## src/rtl/seg_display_pkg.sv

```systemverilog
// Shared constants for the 4-digit multiplexed display: segment patterns
// ({g,f,e,d,c,b,a}, active-low) and the scan-slot digit encodings.
package seg_display_pkg;

  localparam logic [6:0] SEG_OFF = 7'h7F;
  localparam logic [6:0] SEG_0   = 7'h40;
  localparam logic [6:0] SEG_1   = 7'h79;
  localparam logic [6:0] SEG_2   = 7'h24;
  localparam logic [6:0] SEG_3   = 7'h30;
  localparam logic [6:0] SEG_4   = 7'h19;
  localparam logic [6:0] SEG_5   = 7'h12;
  localparam logic [6:0] SEG_6   = 7'h02;
  localparam logic [6:0] SEG_7   = 7'h78;
  localparam logic [6:0] SEG_8   = 7'h00;
  localparam logic [6:0] SEG_9   = 7'h10;

  typedef enum logic [1:0] {
    IDX_THOUSANDTHS = 2'd0,
    IDX_HUNDRETHS   = 2'd1,
    IDX_TENTHS      = 2'd2,
    IDX_ONES        = 2'd3
  } digit_idx_e;

endpackage

```

## src/rtl/bcd_to_seg7.sv

```systemverilog
// Combinational BCD to active-low 7-segment decoder; non-decimal codes blank.
module bcd_to_seg7
  import seg_display_pkg::*;
(
  input  logic [3:0] bcd_i,
  output logic [6:0] seg_o
);

  always_comb begin
    seg_o = SEG_OFF;
    case (bcd_i)
      4'd0: seg_o = SEG_0;
      4'd1: seg_o = SEG_1;
      4'd2: seg_o = SEG_2;
      4'd3: seg_o = SEG_3;
      4'd4: seg_o = SEG_4;
      4'd5: seg_o = SEG_5;
      4'd6: seg_o = SEG_6;
      4'd7: seg_o = SEG_7;
      4'd8: seg_o = SEG_8;
      4'd9: seg_o = SEG_9;
      default: seg_o = SEG_OFF;
    endcase
  end

endmodule

```

## src/rtl/seg_display_scan.sv

```systemverilog
// Time-multiplexed scanner for a 4-digit X.XXX display. A whole frame is
// sampled at once at the frame boundary so the four digits always agree.
module seg_display_scan
  import seg_display_pkg::*;
#(
  parameter int REFRESH_DIV = 50000
) (
  input  logic       clk,
  input  logic       rst_n,
  input  logic [3:0] ones,
  input  logic [3:0] tenths,
  input  logic [3:0] hundreths,
  input  logic [3:0] thousandths,
  input  logic       hold,
  output logic [6:0] seg,
  output logic       dp,
  output logic [3:0] an
);

  localparam int CW = (REFRESH_DIV > 2) ? $clog2(REFRESH_DIV) : 1;
  localparam logic [CW-1:0] CNT_LAST = CW'(REFRESH_DIV - 1);

  logic [CW-1:0] cnt_q, cnt_d;
  digit_idx_e    idx_q, idx_d;
  logic [15:0]   snap_q, snap_d;
  logic [6:0]    seg_q, seg_d;
  logic          dp_q, dp_d;
  logic [3:0]    an_q, an_d;
  logic          slotEnd;
  logic [3:0]    digit;
  logic [6:0]    digitSeg;

  bcd_to_seg7 u_dec (
    .bcd_i (digit),
    .seg_o (digitSeg)
  );

  always_comb begin
    slotEnd = (cnt_q == CNT_LAST);
    cnt_d   = slotEnd ? '0 : cnt_q + CW'(1);
    idx_d   = slotEnd ? digit_idx_e'(idx_q + 2'd1) : idx_q;
    snap_d  = snap_q;
    // Only the last cycle of the ones slot may resample, and never while frozen.
    if (slotEnd && (idx_q == IDX_ONES) && !hold) begin
      snap_d = {ones, tenths, hundreths, thousandths};
    end

    digit = snap_q[3:0];
    case (idx_q)
      IDX_THOUSANDTHS: digit = snap_q[3:0];
      IDX_HUNDRETHS:   digit = snap_q[7:4];
      IDX_TENTHS:      digit = snap_q[11:8];
      IDX_ONES:        digit = snap_q[15:12];
      default:         digit = snap_q[3:0];
    endcase

    // First cycle of each slot blanks the anodes to suppress ghosting.
    seg_d = digitSeg;
    an_d  = (cnt_q == '0) ? 4'hF : ~(4'b0001 << idx_q);
    dp_d  = !((idx_q == IDX_ONES) && (cnt_q != '0));
  end

  always_ff @(posedge clk or negedge rst_n) begin
    if (!rst_n) begin
      cnt_q  <= '0;
      idx_q  <= IDX_THOUSANDTHS;
      snap_q <= 16'h0000;
      seg_q  <= SEG_OFF;
      dp_q   <= 1'b1;
      an_q   <= 4'hF;
    end else begin
      cnt_q  <= cnt_d;
      idx_q  <= idx_d;
      snap_q <= snap_d;
      seg_q  <= seg_d;
      dp_q   <= dp_d;
      an_q   <= an_d;
    end
  end

  assign seg = seg_q;
  assign dp  = dp_q;
  assign an  = an_q;

endmodule

```

## config.mk

```make
export PLATFORM = ihp-sg13g2
export DESIGN_NAME = seg_display_scan
export DESIGN_NICKNAME = d
export VERILOG_FILES = /design/src/rtl/seg_display_pkg.sv /design/src/rtl/bcd_to_seg7.sv /design/src/rtl/seg_display_scan.sv
export SDC_FILE = /design/constraint.sdc
export NUM_CORES = 1
export LEC_CHECK = 0
export BUFFER_PORTS_ARGS = -buffer_cell sg13g2_buf_2
export CAP_MARGIN = 20
export CORE_MARGIN = 20
export CORE_UTILIZATION = 55
export CTS_BUF_LIST = sg13g2_buf_2 sg13g2_buf_4 sg13g2_buf_8
export DETAILED_ROUTE_END_ITERATION = 10
export MAX_ROUTING_LAYER = Metal4
export PLACE_DENSITY_LB_ADDON = 0.08
export SLEW_MARGIN = 30
export SYNTH_ARGS = -nofsm -noshare
export SYNTH_HDL_FRONTEND = slang
export SYNTH_SLANG_ARGS = --single-unit
```

## constraint.sdc

```tcl
create_clock -name clk -period 2.6 [get_ports clk]
set_input_delay 0.26 -clock clk [delete_from_list [all_inputs] [get_ports clk]]
set_output_delay 0.26 -clock clk [all_outputs]
set_load 0.005 [all_outputs]
```

==> results, run 1 <==
- The run finished with clean final reports.
- After detailed routing, the average wire length per cell comes to 24.8 um.
- By area, the combinational part of the netlist is dominated by simple AND/OR/NAND/NOR gates.
- Yosys attributes the largest share of cell area to sg13g2_dfrbpq_1 59%, sg13g2_mux2_1 5.4%, sg13g2_xnor2_1 4.3%, sg13g2_mux4_1 4.1%, sg13g2_mux2_2 2.7%.
- Measured against the total synthesized area, the mux share comes to 12.2%.
- The worst register-to-register path begins at cnt_q[0].
- The endpoint of the lowest-slack register-to-register path is snap_q[4].
- The final period utilization is 56.8%.
- The post-synthesis register bit count is 45.
- In this run, the number of DRC markers left after iteration 0 of detailed routing was 45.
- In this run the mean area of a mapped cell was 21.9 um^2.
- The max-slew violation total from the final report came to 0.
- The final critical-path setup slack is 1.12 ns.
- CTS built an H-tree with a depth of 3.
- The tree is rooted in a sg13g2_buf_4.
- Of the total power, the share spent switching nets is 13.1%.
- Summed over all failing endpoints, the final setup total negative slack is 0 ns.
- STA puts the critical path data arrival time at 1.58 ns.
- The number of remaining DRC errors is 0.
- The largest total area in the synthesized netlist belongs to sg13g2_dfrbpq_1.
- After detailed placement, the design holds a cell count of 205.
- Compared with the post-synthesis result, the final layout area differs by 10.7%.
- The first global-routing pass estimated 8.52 mm of wire.
- The basic-gate share of the synthesized area counting and, or, nand and nor cells is 14.2%.
- The sequential cell area in the final layout is 2200 um^2.
- The floorplan row count is 21.
- The number of nets in the final layout is 235.
- The number of antenna violations at the first check in global routing is 0.
- Subtracting the final worst setup slack from the clock period gives 1.48 ns.
- The post-route netlist has 21.2% of its cells at a drive strength greater than 1.
- For this run, the slowest stage of the critical path takes 0.30 ns.
- The clock net in this run drives a total of 45 sinks.
- The later pin in the worst-skew pair is clocked with a latency of 0.23 ns.
- The synthesized-area fraction occupied by ao, oa, aoi and oai cells is 2.68%.
- The post-CTS repair timing setup buffer count is 0.
- The number of buffer and inverter instances along the worst setup path is 1.
- The clock arrives with 0.00766 ns of skew.
- Power spread over the standard cell area amounts to 294 nW/um^2.
- The class of the tightest hold or removal check is in2reg.
- No sink is reached through more buffers than the 2 on the longest clock path.
- The Metal3 track demand over resource in global routing is 9.28%.
- The number of cells on the worst reg-to-reg path is 5.
- The signal on the critical path passes through nand4_1 > nor3_2 > and3_1 > buf_1 > mux2_2.
- The fraction of synthesized cell area in xor and xnor cells is 6.25%.
- At the end of the flow the core is filled with cells to 63.5%.
- The capturing element type of the critical path is a register.
- The gate count of the mapped netlist is 170.
- IR analysis of the VDD net gives a maximum drop of 3110 uV.
- The clock transition at the registers of the reported paths is 0.05 ns.
- The number of gates given a new drive strength after cts is 0.
- The final weighted congestion in routability-driven placement is 0.625.
- For this run, the total global-route usage over all layers was measured as 7.46%.
- Buffers inserted to repair hold after CTS numbered 0.
- The well-tap cell count is 0.
- The hold violation count in the final report is 0.
- The part of the power in the clock network is 23.0%.
- The initial utilization of the core area, before any placement, comes to 57.4%.
- The number of max-fanout violations in the final report is 0.
- The core area is 6480 um^2.
- Setup slack on the worst reg-to-reg path comes out at 1.12 ns.
- The finished layout holds 217 standard cells, fillers aside.
- The net count of the mapped netlist is 189.
- The fraction of power consumed by combinational cells is 1.6%.
- Setup repair after global routing left no endpoint under its margin.
- The relative contribution of sequential cells to total power is 75.4%.
- The synthesized design devotes to its leading area cell type 59.3% of total area.
- The CTS tree is built.
- The worst setup slack after placement is 1.15 ns.
- The reported net switching power is 159 uW.
- The number of max-cap violations is 0.
- The vertical extent of the die is 122 um.
- The vias per cell is 5.98.
- Entering global routing, the biggest net connects 9 pins.
- In this design, the largest share of critical-path delay is due to simple AND/OR/NAND/NOR gates.
- The repair_antennas step left the layout with diodes totalling 0.
- From left edge to right edge, the die measures 122 um.
- The endpoint required time on the critical path is 2.71 ns.
- The first-pass iteration count of the detailed router is 3.
- The count of boundary I/O pins is 31.
- The floorplan die area is 14900 um^2.
- The routing usage on Metal2 is 12.5%.
- The relative slew slack is 87.5%.
- The internal portion of the total power is 1050 uW.
- Based on the critical path, the design can be clocked at up to 677 MHz.
- Along the worst hold path, the cell count comes to 2.
- The number of clock buffers added by TritonCTS is 9.
- The slew at the pin closest to its max-slew limit is 0.314 ns.
- Summing every instance area after synthesis gives 3720 um^2.
- Summed over all cells, the static leakage comes to 0.170 uW.
- The wire-length estimate of the detail-placed layout is 4.21 mm.
- The number of synthesis warnings is 1.
- The number of library cell types mapped by synthesis is 30.
- The peak-usage layer in the global routing report is Metal2.
- Of all nets on the critical path, the largest fanout is 8.
- The cell with the largest stage delay on the worst path is sg13g2_nand4_1.
- The worst hold path begins at tenths[1].
- The routing usage on Metal4 is 0%.
- The number of buffer cells added on primary ports is 30.
- After detailed routing, the total wire length is 5.38 mm.
- The area of the multi-input gates is 1310 um^2.
- The critical path is of the reg2reg type.
- After global routing the overflow that remains totals 0.
- The overall via count from detail_route is 1298.
- The sequential share of the synthesized area is 59.3%.
- The via count of the first global-routing pass came to 1425.
- The endpoint of the worst hold-timing path is snap_q[9].
- The number of nets still failing antenna checks after routing is 0.
- The fill cell total of the finished layout is 314.
- The final setup violation count is 0.
- The type of origin of the critical path is a register.
-- metal layers --
metal | vias up | wire (um)
Metal4 | 0 | 37
Metal1 | 711 | -
Metal5 | - | 0
Metal3 | 11 | 2570
Metal2 | 576 | 2770
-- power groups by stage --
stage / sequential, uW / clock (uW) / combinational [uW]
after floorplan: 924 / 0 / 0.0192
after global placement: 923 / 0 / 18.9
after detailed placement: 923 / 0 / 19.6
after CTS: 911 / 288 / 19.8
after global routing: 910 / 307 / 21.3
final: 911 / 278 / 19.4
-- synthesized netlist by cell type --
| cell | count |
|---|---|
| sg13g2_a21oi_1 | 2 |
| sg13g2_a221oi_1 | 3 |
| sg13g2_a22oi_1 | 1 |
| sg13g2_and2_1 | 4 |
| sg13g2_and3_1 | 1 |
| sg13g2_and4_1 | 3 |
| sg13g2_buf_1 | 4 |
| sg13g2_buf_16 | 1 |
| sg13g2_buf_2 | 1 |
| sg13g2_buf_8 | 1 |
| sg13g2_dfrbpq_1 | 45 |
| sg13g2_inv_1 | 17 |
| sg13g2_mux2_1 | 11 |
| sg13g2_mux2_2 | 5 |
| sg13g2_mux4_1 | 4 |
| sg13g2_nand2_1 | 7 |
| sg13g2_nand2b_1 | 2 |
| sg13g2_nand3_1 | 5 |
| sg13g2_nand4_1 | 4 |
| sg13g2_nor2_1 | 13 |
| sg13g2_nor2b_1 | 2 |
| sg13g2_nor3_1 | 7 |
| sg13g2_nor3_2 | 1 |
| sg13g2_nor4_1 | 2 |
| sg13g2_nor4_2 | 1 |
| sg13g2_o21ai_1 | 3 |
| sg13g2_or2_1 | 3 |
| sg13g2_or4_1 | 1 |
| sg13g2_xnor2_1 | 11 |
| sg13g2_xor2_1 | 5 |
-- cell usage in the layout (no fill, tap or decap) --
cell type | netlist | routed
sg13g2_dfrbpq_1 | 45 | 45
sg13g2_buf_2 | 1 | 30
sg13g2_inv_1 | 17 | 20
sg13g2_nor2_1 | 13 | 13
sg13g2_buf_1 | 4 | 12
sg13g2_xnor2_1 | 11 | 11
sg13g2_mux2_1 | 11 | 11
sg13g2_buf_4 | 0 | 9
sg13g2_nor3_1 | 7 | 7
sg13g2_nand2_1 | 7 | 7
sg13g2_nand3_1 | 5 | 5
sg13g2_xor2_1 | 5 | 5
sg13g2_mux2_2 | 5 | 5
sg13g2_mux4_1 | 4 | 4
sg13g2_and2_1 | 4 | 4
sg13g2_nand4_1 | 4 | 4
sg13g2_and4_1 | 3 | 3
sg13g2_or2_1 | 3 | 3
sg13g2_a221oi_1 | 3 | 3
sg13g2_o21ai_1 | 3 | 3
sg13g2_nor4_1 | 2 | 2
sg13g2_nand2b_1 | 2 | 2
sg13g2_nor2b_1 | 2 | 2
sg13g2_a21oi_1 | 2 | 2
sg13g2_or4_1 | 1 | 1
sg13g2_nor4_2 | 1 | 1
sg13g2_a22oi_1 | 1 | 1
sg13g2_nor3_2 | 1 | 1
sg13g2_and3_1 | 1 | 1
-- registers in the layout (all words and copies together), names as in the netlist --
| signal | flops |
|---|---|
| snap_q | 16 |
| seg | 7 |
| idx_q | 2 |
| cnt_q | 16 |
| an | 4 |
-- per-stage QoR --
stage | hold WS (ns) | cell area (um^2) | power (uW)
6_report | 0.226 | 4120 | 1210
3_5_place_dp | 0.277 | 3970 | 943
2_1_floorplan | 0.265 | 3720 | 924
4_1_cts | 0.213 | 4120 | 1220
5_1_grt | 0.197 | 4120 | 1240
3_3_place_gp | 0.271 | 3970 | 942
-- worst reg2reg max path, stage by stage (launching register included) --
cell and delay [ns]:
sg13g2_dfrbpq_1 0.26, sg13g2_nand4_1 0.30, sg13g2_nor3_2 0.18, sg13g2_and3_1 0.18
sg13g2_buf_1 0.21, sg13g2_mux2_2 0.22
-- worst max-delay path by stage --
stage	slack (ns)	depth (start not counted)	from	endpoint
2_1_floorplan	1.38	6	cnt_q[0]	snap_q[12]
3_3_place_gp	1.19	5	cnt_q[0]	snap_q[6]
3_5_place_dp	1.15	5	cnt_q[0]	snap_q[6]
4_1_cts	1.13	5	cnt_q[0]	snap_q[6]
5_1_grt	0.99	5	cnt_q[0]	snap_q[6]
6_report	1.12	5	cnt_q[0]	snap_q[4]
-- layout make-up --
cell class	instances	area share, %
clock inverter	3	0.397
clock buffer	9	3.17
sequential	45	53.6
inverter	17	2.25
multi-input combinational	101	31.9
timing repair buffer	42	8.73
-- cells by family after synthesis --
group	Yosys count
simple gates	56
mux	20
flops	45
buf+inv	24
xor+xnor	16
compound gates	9
(Power assumes the default switching activity.)
==> run 2: changes to the inputs <==
--- a/config.mk
+++ b/config.mk
@@ -8,7 +8,7 @@
 export BUFFER_PORTS_ARGS = -buffer_cell sg13g2_buf_2
 export CAP_MARGIN = 20
 export CORE_MARGIN = 20
-export CORE_UTILIZATION = 55
+export CORE_UTILIZATION = 52
 export CTS_BUF_LIST = sg13g2_buf_2 sg13g2_buf_4 sg13g2_buf_8
 export DETAILED_ROUTE_END_ITERATION = 10
 export MAX_ROUTING_LAYER = Metal4
==> constraint.sdc (replaced) <==
create_clock -name clk -period 1.2 [get_ports clk]
set_input_delay 0.12 -clock clk [delete_from_list [all_inputs] [get_ports clk]]
set_output_delay 0.12 -clock clk [all_outputs]
set_load 0.005 [all_outputs]
==> run 2 against run 1 <==
- setup slack got worse by 1.1 ns
- sequential power increased by 120%
- sequential share of layout area decreased by 2.2 points
- hold slack got worse by 0.15 ns
==> results, run 2 (same netlist as run 1, synthesis figures left out) <==
- The clock transition at the registers of the reported paths came to 0.04 ns (was 0.05 ns).
- Commonest cells after routing, fill and taps aside: 44 x sg13g2_dfrbpq_1, 33 x sg13g2_buf_2, 25 x sg13g2_buf_1, 20 x sg13g2_inv_1, 13 x sg13g2_nor2_1 (was 45 x sg13g2_dfrbpq_1, 30 x sg13g2_buf_2, 20 x sg13g2_inv_1, 13 x sg13g2_nor2_1, 12 x sg13g2_buf_1).
- The leakage dissipation came to 0.173 uW (was 0.170 uW).
- The launching instance or port of the critical path is cnt_q[3] (was cnt_q[0]).
- The CTS tree is built (unchanged).
- The core area is 6670 um^2 (was 6480 um^2).
- The uppermost metal layer occupied by signal nets is Metal4 (unchanged).
- The largest fanout on the critical path came to 8 (unchanged).
- The width of the die came to 125 um (was 122 um).
- The classification of the worst setup path is reg2reg (unchanged).
- The detailed placer's ending HPWL is 4.37 mm (was 4.21 mm).
- The peak supply drop came to 8380 uV (was 3110 uV).
- The number of nets still failing antenna checks after routing is 0 (unchanged).
- The vias per cell came to 5.94 (was 5.98).
- The first-pass iteration count of the detailed router is 4 (was 3).
- The type of origin of the critical path is a register (unchanged).
- The number of buffer cells added on primary ports came to 30 (unchanged).
- The fraction of final layout cells sized beyond drive strength 1 is 23.4% (was 21.2%).
- The number of max-fanout violations in the final report came to 0 (unchanged).
- The well-tap cell count is 0 (unchanged).
- The final setup violation count is 0 (unchanged).
- The number of antenna violations at the first check in global routing is 0 (unchanged).
- The routed wire length on Metal3 is 2.63 mm (was 2.57 mm).
- The maximum number of pins on one net before global-route repair is 9 (unchanged).
- The floorplan row count was 21 (unchanged).
- The max-slew violation total from the final report came to 0 (unchanged).
- The post-route minimum period is 1.13 ns (was 1.48 ns).
- The average detailed-routed wire length per instance was 23.6 um (was 24.8 um).
- The vertical extent of the die is 125 um (was 122 um).
- The worst-case register-to-register setup slack is 0.07 ns (was 1.12 ns).
- The final period utilization came to 94.3% (was 56.8%).
- The maximum clock path buffer count came to 2 (unchanged).
- The total length of routed Metal4 wires is 163 um (was 37 um).
- The total power per unit cell area is 609 nW/um^2 (was 294 nW/um^2).
- The number of max-cap violations is 0 (unchanged).
- The depth of the CTS H-tree is 3 (unchanged).
- The clock latency at the later pin of the worst-skew pair came to 0.22 ns (was 0.23 ns).
- The slew at the pin closest to its max-slew limit is 0.235 ns (was 0.314 ns).
- Run status: complete, no violations (unchanged).
- The detailed router's first-iteration violation count is 45 (unchanged).
- The critical path data arrival time is 1.24 ns (was 1.58 ns).
- The total power after layout is 2620 uW (was 1210 uW).
- The maximum operating frequency is 884 MHz (was 677 MHz).
- The number of buffers inserted during clock tree synthesis was 9 (unchanged).
- The antenna cell count is 0 (unchanged).
- The global-route wire length before repair is 8.96 mm (was 8.52 mm).
- The initial core utilization is 55.7% (was 57.4%).
- The most common cell after layout, fill and taps aside is sg13g2_dfrbpq_1 (unchanged).
- The setup TNS is 0 ns (unchanged).
- The relative slew slack came to 90.6% (was 87.5%).
- The overall via count from detail_route is 1396 (was 1298).
- The TritonCTS sink count is 45 (unchanged).
- The final weighted congestion in routability-driven placement is 0.649 (was 0.625).
- The endpoint required time on the critical path was 1.31 ns (was 2.71 ns).
- The final wirelength is 5.55 mm (was 5.38 mm).
- The capturing element type of the critical path is a register (unchanged).
- The count of boundary I/O pins is 31 (unchanged).
- The remaining global-route overflow came to 0 (unchanged).
- The worst clock skew on the final layout is 0.00682 ns (was 0.00766 ns).
- The length of routed wiring on Metal2 is 2.75 mm (was 2.77 mm).
- The number of remaining DRC errors is 0 (unchanged).
- The hold violation count in the final report was 0 (unchanged).
- The aggregate global-route resource usage came to 7.18% (was 7.46%).
- The cell at the root of the clock tree is sg13g2_buf_4 (unchanged).
- The cell with the largest stage delay on the worst path was sg13g2_and3_2 (was sg13g2_nand4_1).
- The layout overhead on the synthesized area was 15.6% (was 10.7%).
- Cells along the critical path: nand4_1 > nor3_2 > and3_2 > buf_8 > mux2_2 (was nand4_1 > nor3_2 > and3_1 > buf_1 > mux2_2).
- The worst-case reg-to-reg path depth is 5 (unchanged).
- The number of buffers inserted by hold repair at cts is 0 (unchanged).
- The class of the tightest hold or removal check is in2async (was in2reg).
- The via count of the first global-routing pass is 1486 (was 1425).
- The floorplan die area is 15500 um^2 (was 14900 um^2).
- The number of nets in the final layout came to 253 (was 235).
- The largest stage delay on the critical path is 0.20 ns (was 0.30 ns).
- The launch instance of the worst register-to-register path is cnt_q[3] (was cnt_q[0]).
==> run 2: metal layers <==
metal	track usage [%]	vias up
Metal5	-	-
Metal4	0	0
Metal3	8.72	30
Metal2	12.3	617
Metal1	-	749
==> run 2: what timing repair did <==
item / 4_1_cts / 5_1_grt
setup endpoints to repair: 0 / 22
setup buffers: 0 / 2
gates resized for setup: 0 / 6
==> run 2: area by class of cell <==
cell class	instances	area (um^2)
fill	318	2370
multi-input combinational	101	1320
clock inverter	3	16.3
timing repair buffer	60	528
clock buffer	9	131
inverter	17	92.5
sequential	45	2210
==> run 2: path summary, 6_finish.rpt <==
path                              end
setup / recovery            snap_q[7]
hold / removal              snap_q[2]
setup reg to reg            snap_q[7]
min in group clk           snap_q[13]
max in group asynchronous    cnt_q[7]
hold reg to reg             cnt_q[13]
==> run 2: power by group <==
| part | internal (uW) | switching, uW |
|---|---|---|
| registers | 1980 | 0 |
| logic | 19.7 | 24.9 |
| clock network | 283 | 313 |
==> run 2: through the flow <==
step | hold WS [ns] | setup slack, ns | util, % | cell area, um^2 | cells
2_1_floorplan | 0.217 | 0.0131 | - | 3720 | 170
3_3_place_gp | 0.279 | 0.0691 | 61.7 | 4110 | 221
3_5_place_dp | 0.284 | 0.0283 | 61.7 | 4110 | 221
4_1_cts | 0.0651 | 0.0112 | 63.9 | 4260 | 233
5_1_grt | 0.0528 | -0.00393 | 64.4 | 4290 | 235
6_report | 0.0725 | 0.0686 | 64.4 | 4290 | 235
==> run 2: worst max-delay path, delay by kind of cell (launching register included) <==
kind / cells / cell delay (ns)
buf+inv: 1 / 0.10
flops: 1 / 0.19
simple gates: 3 / 0.55
mux: 1 / 0.18
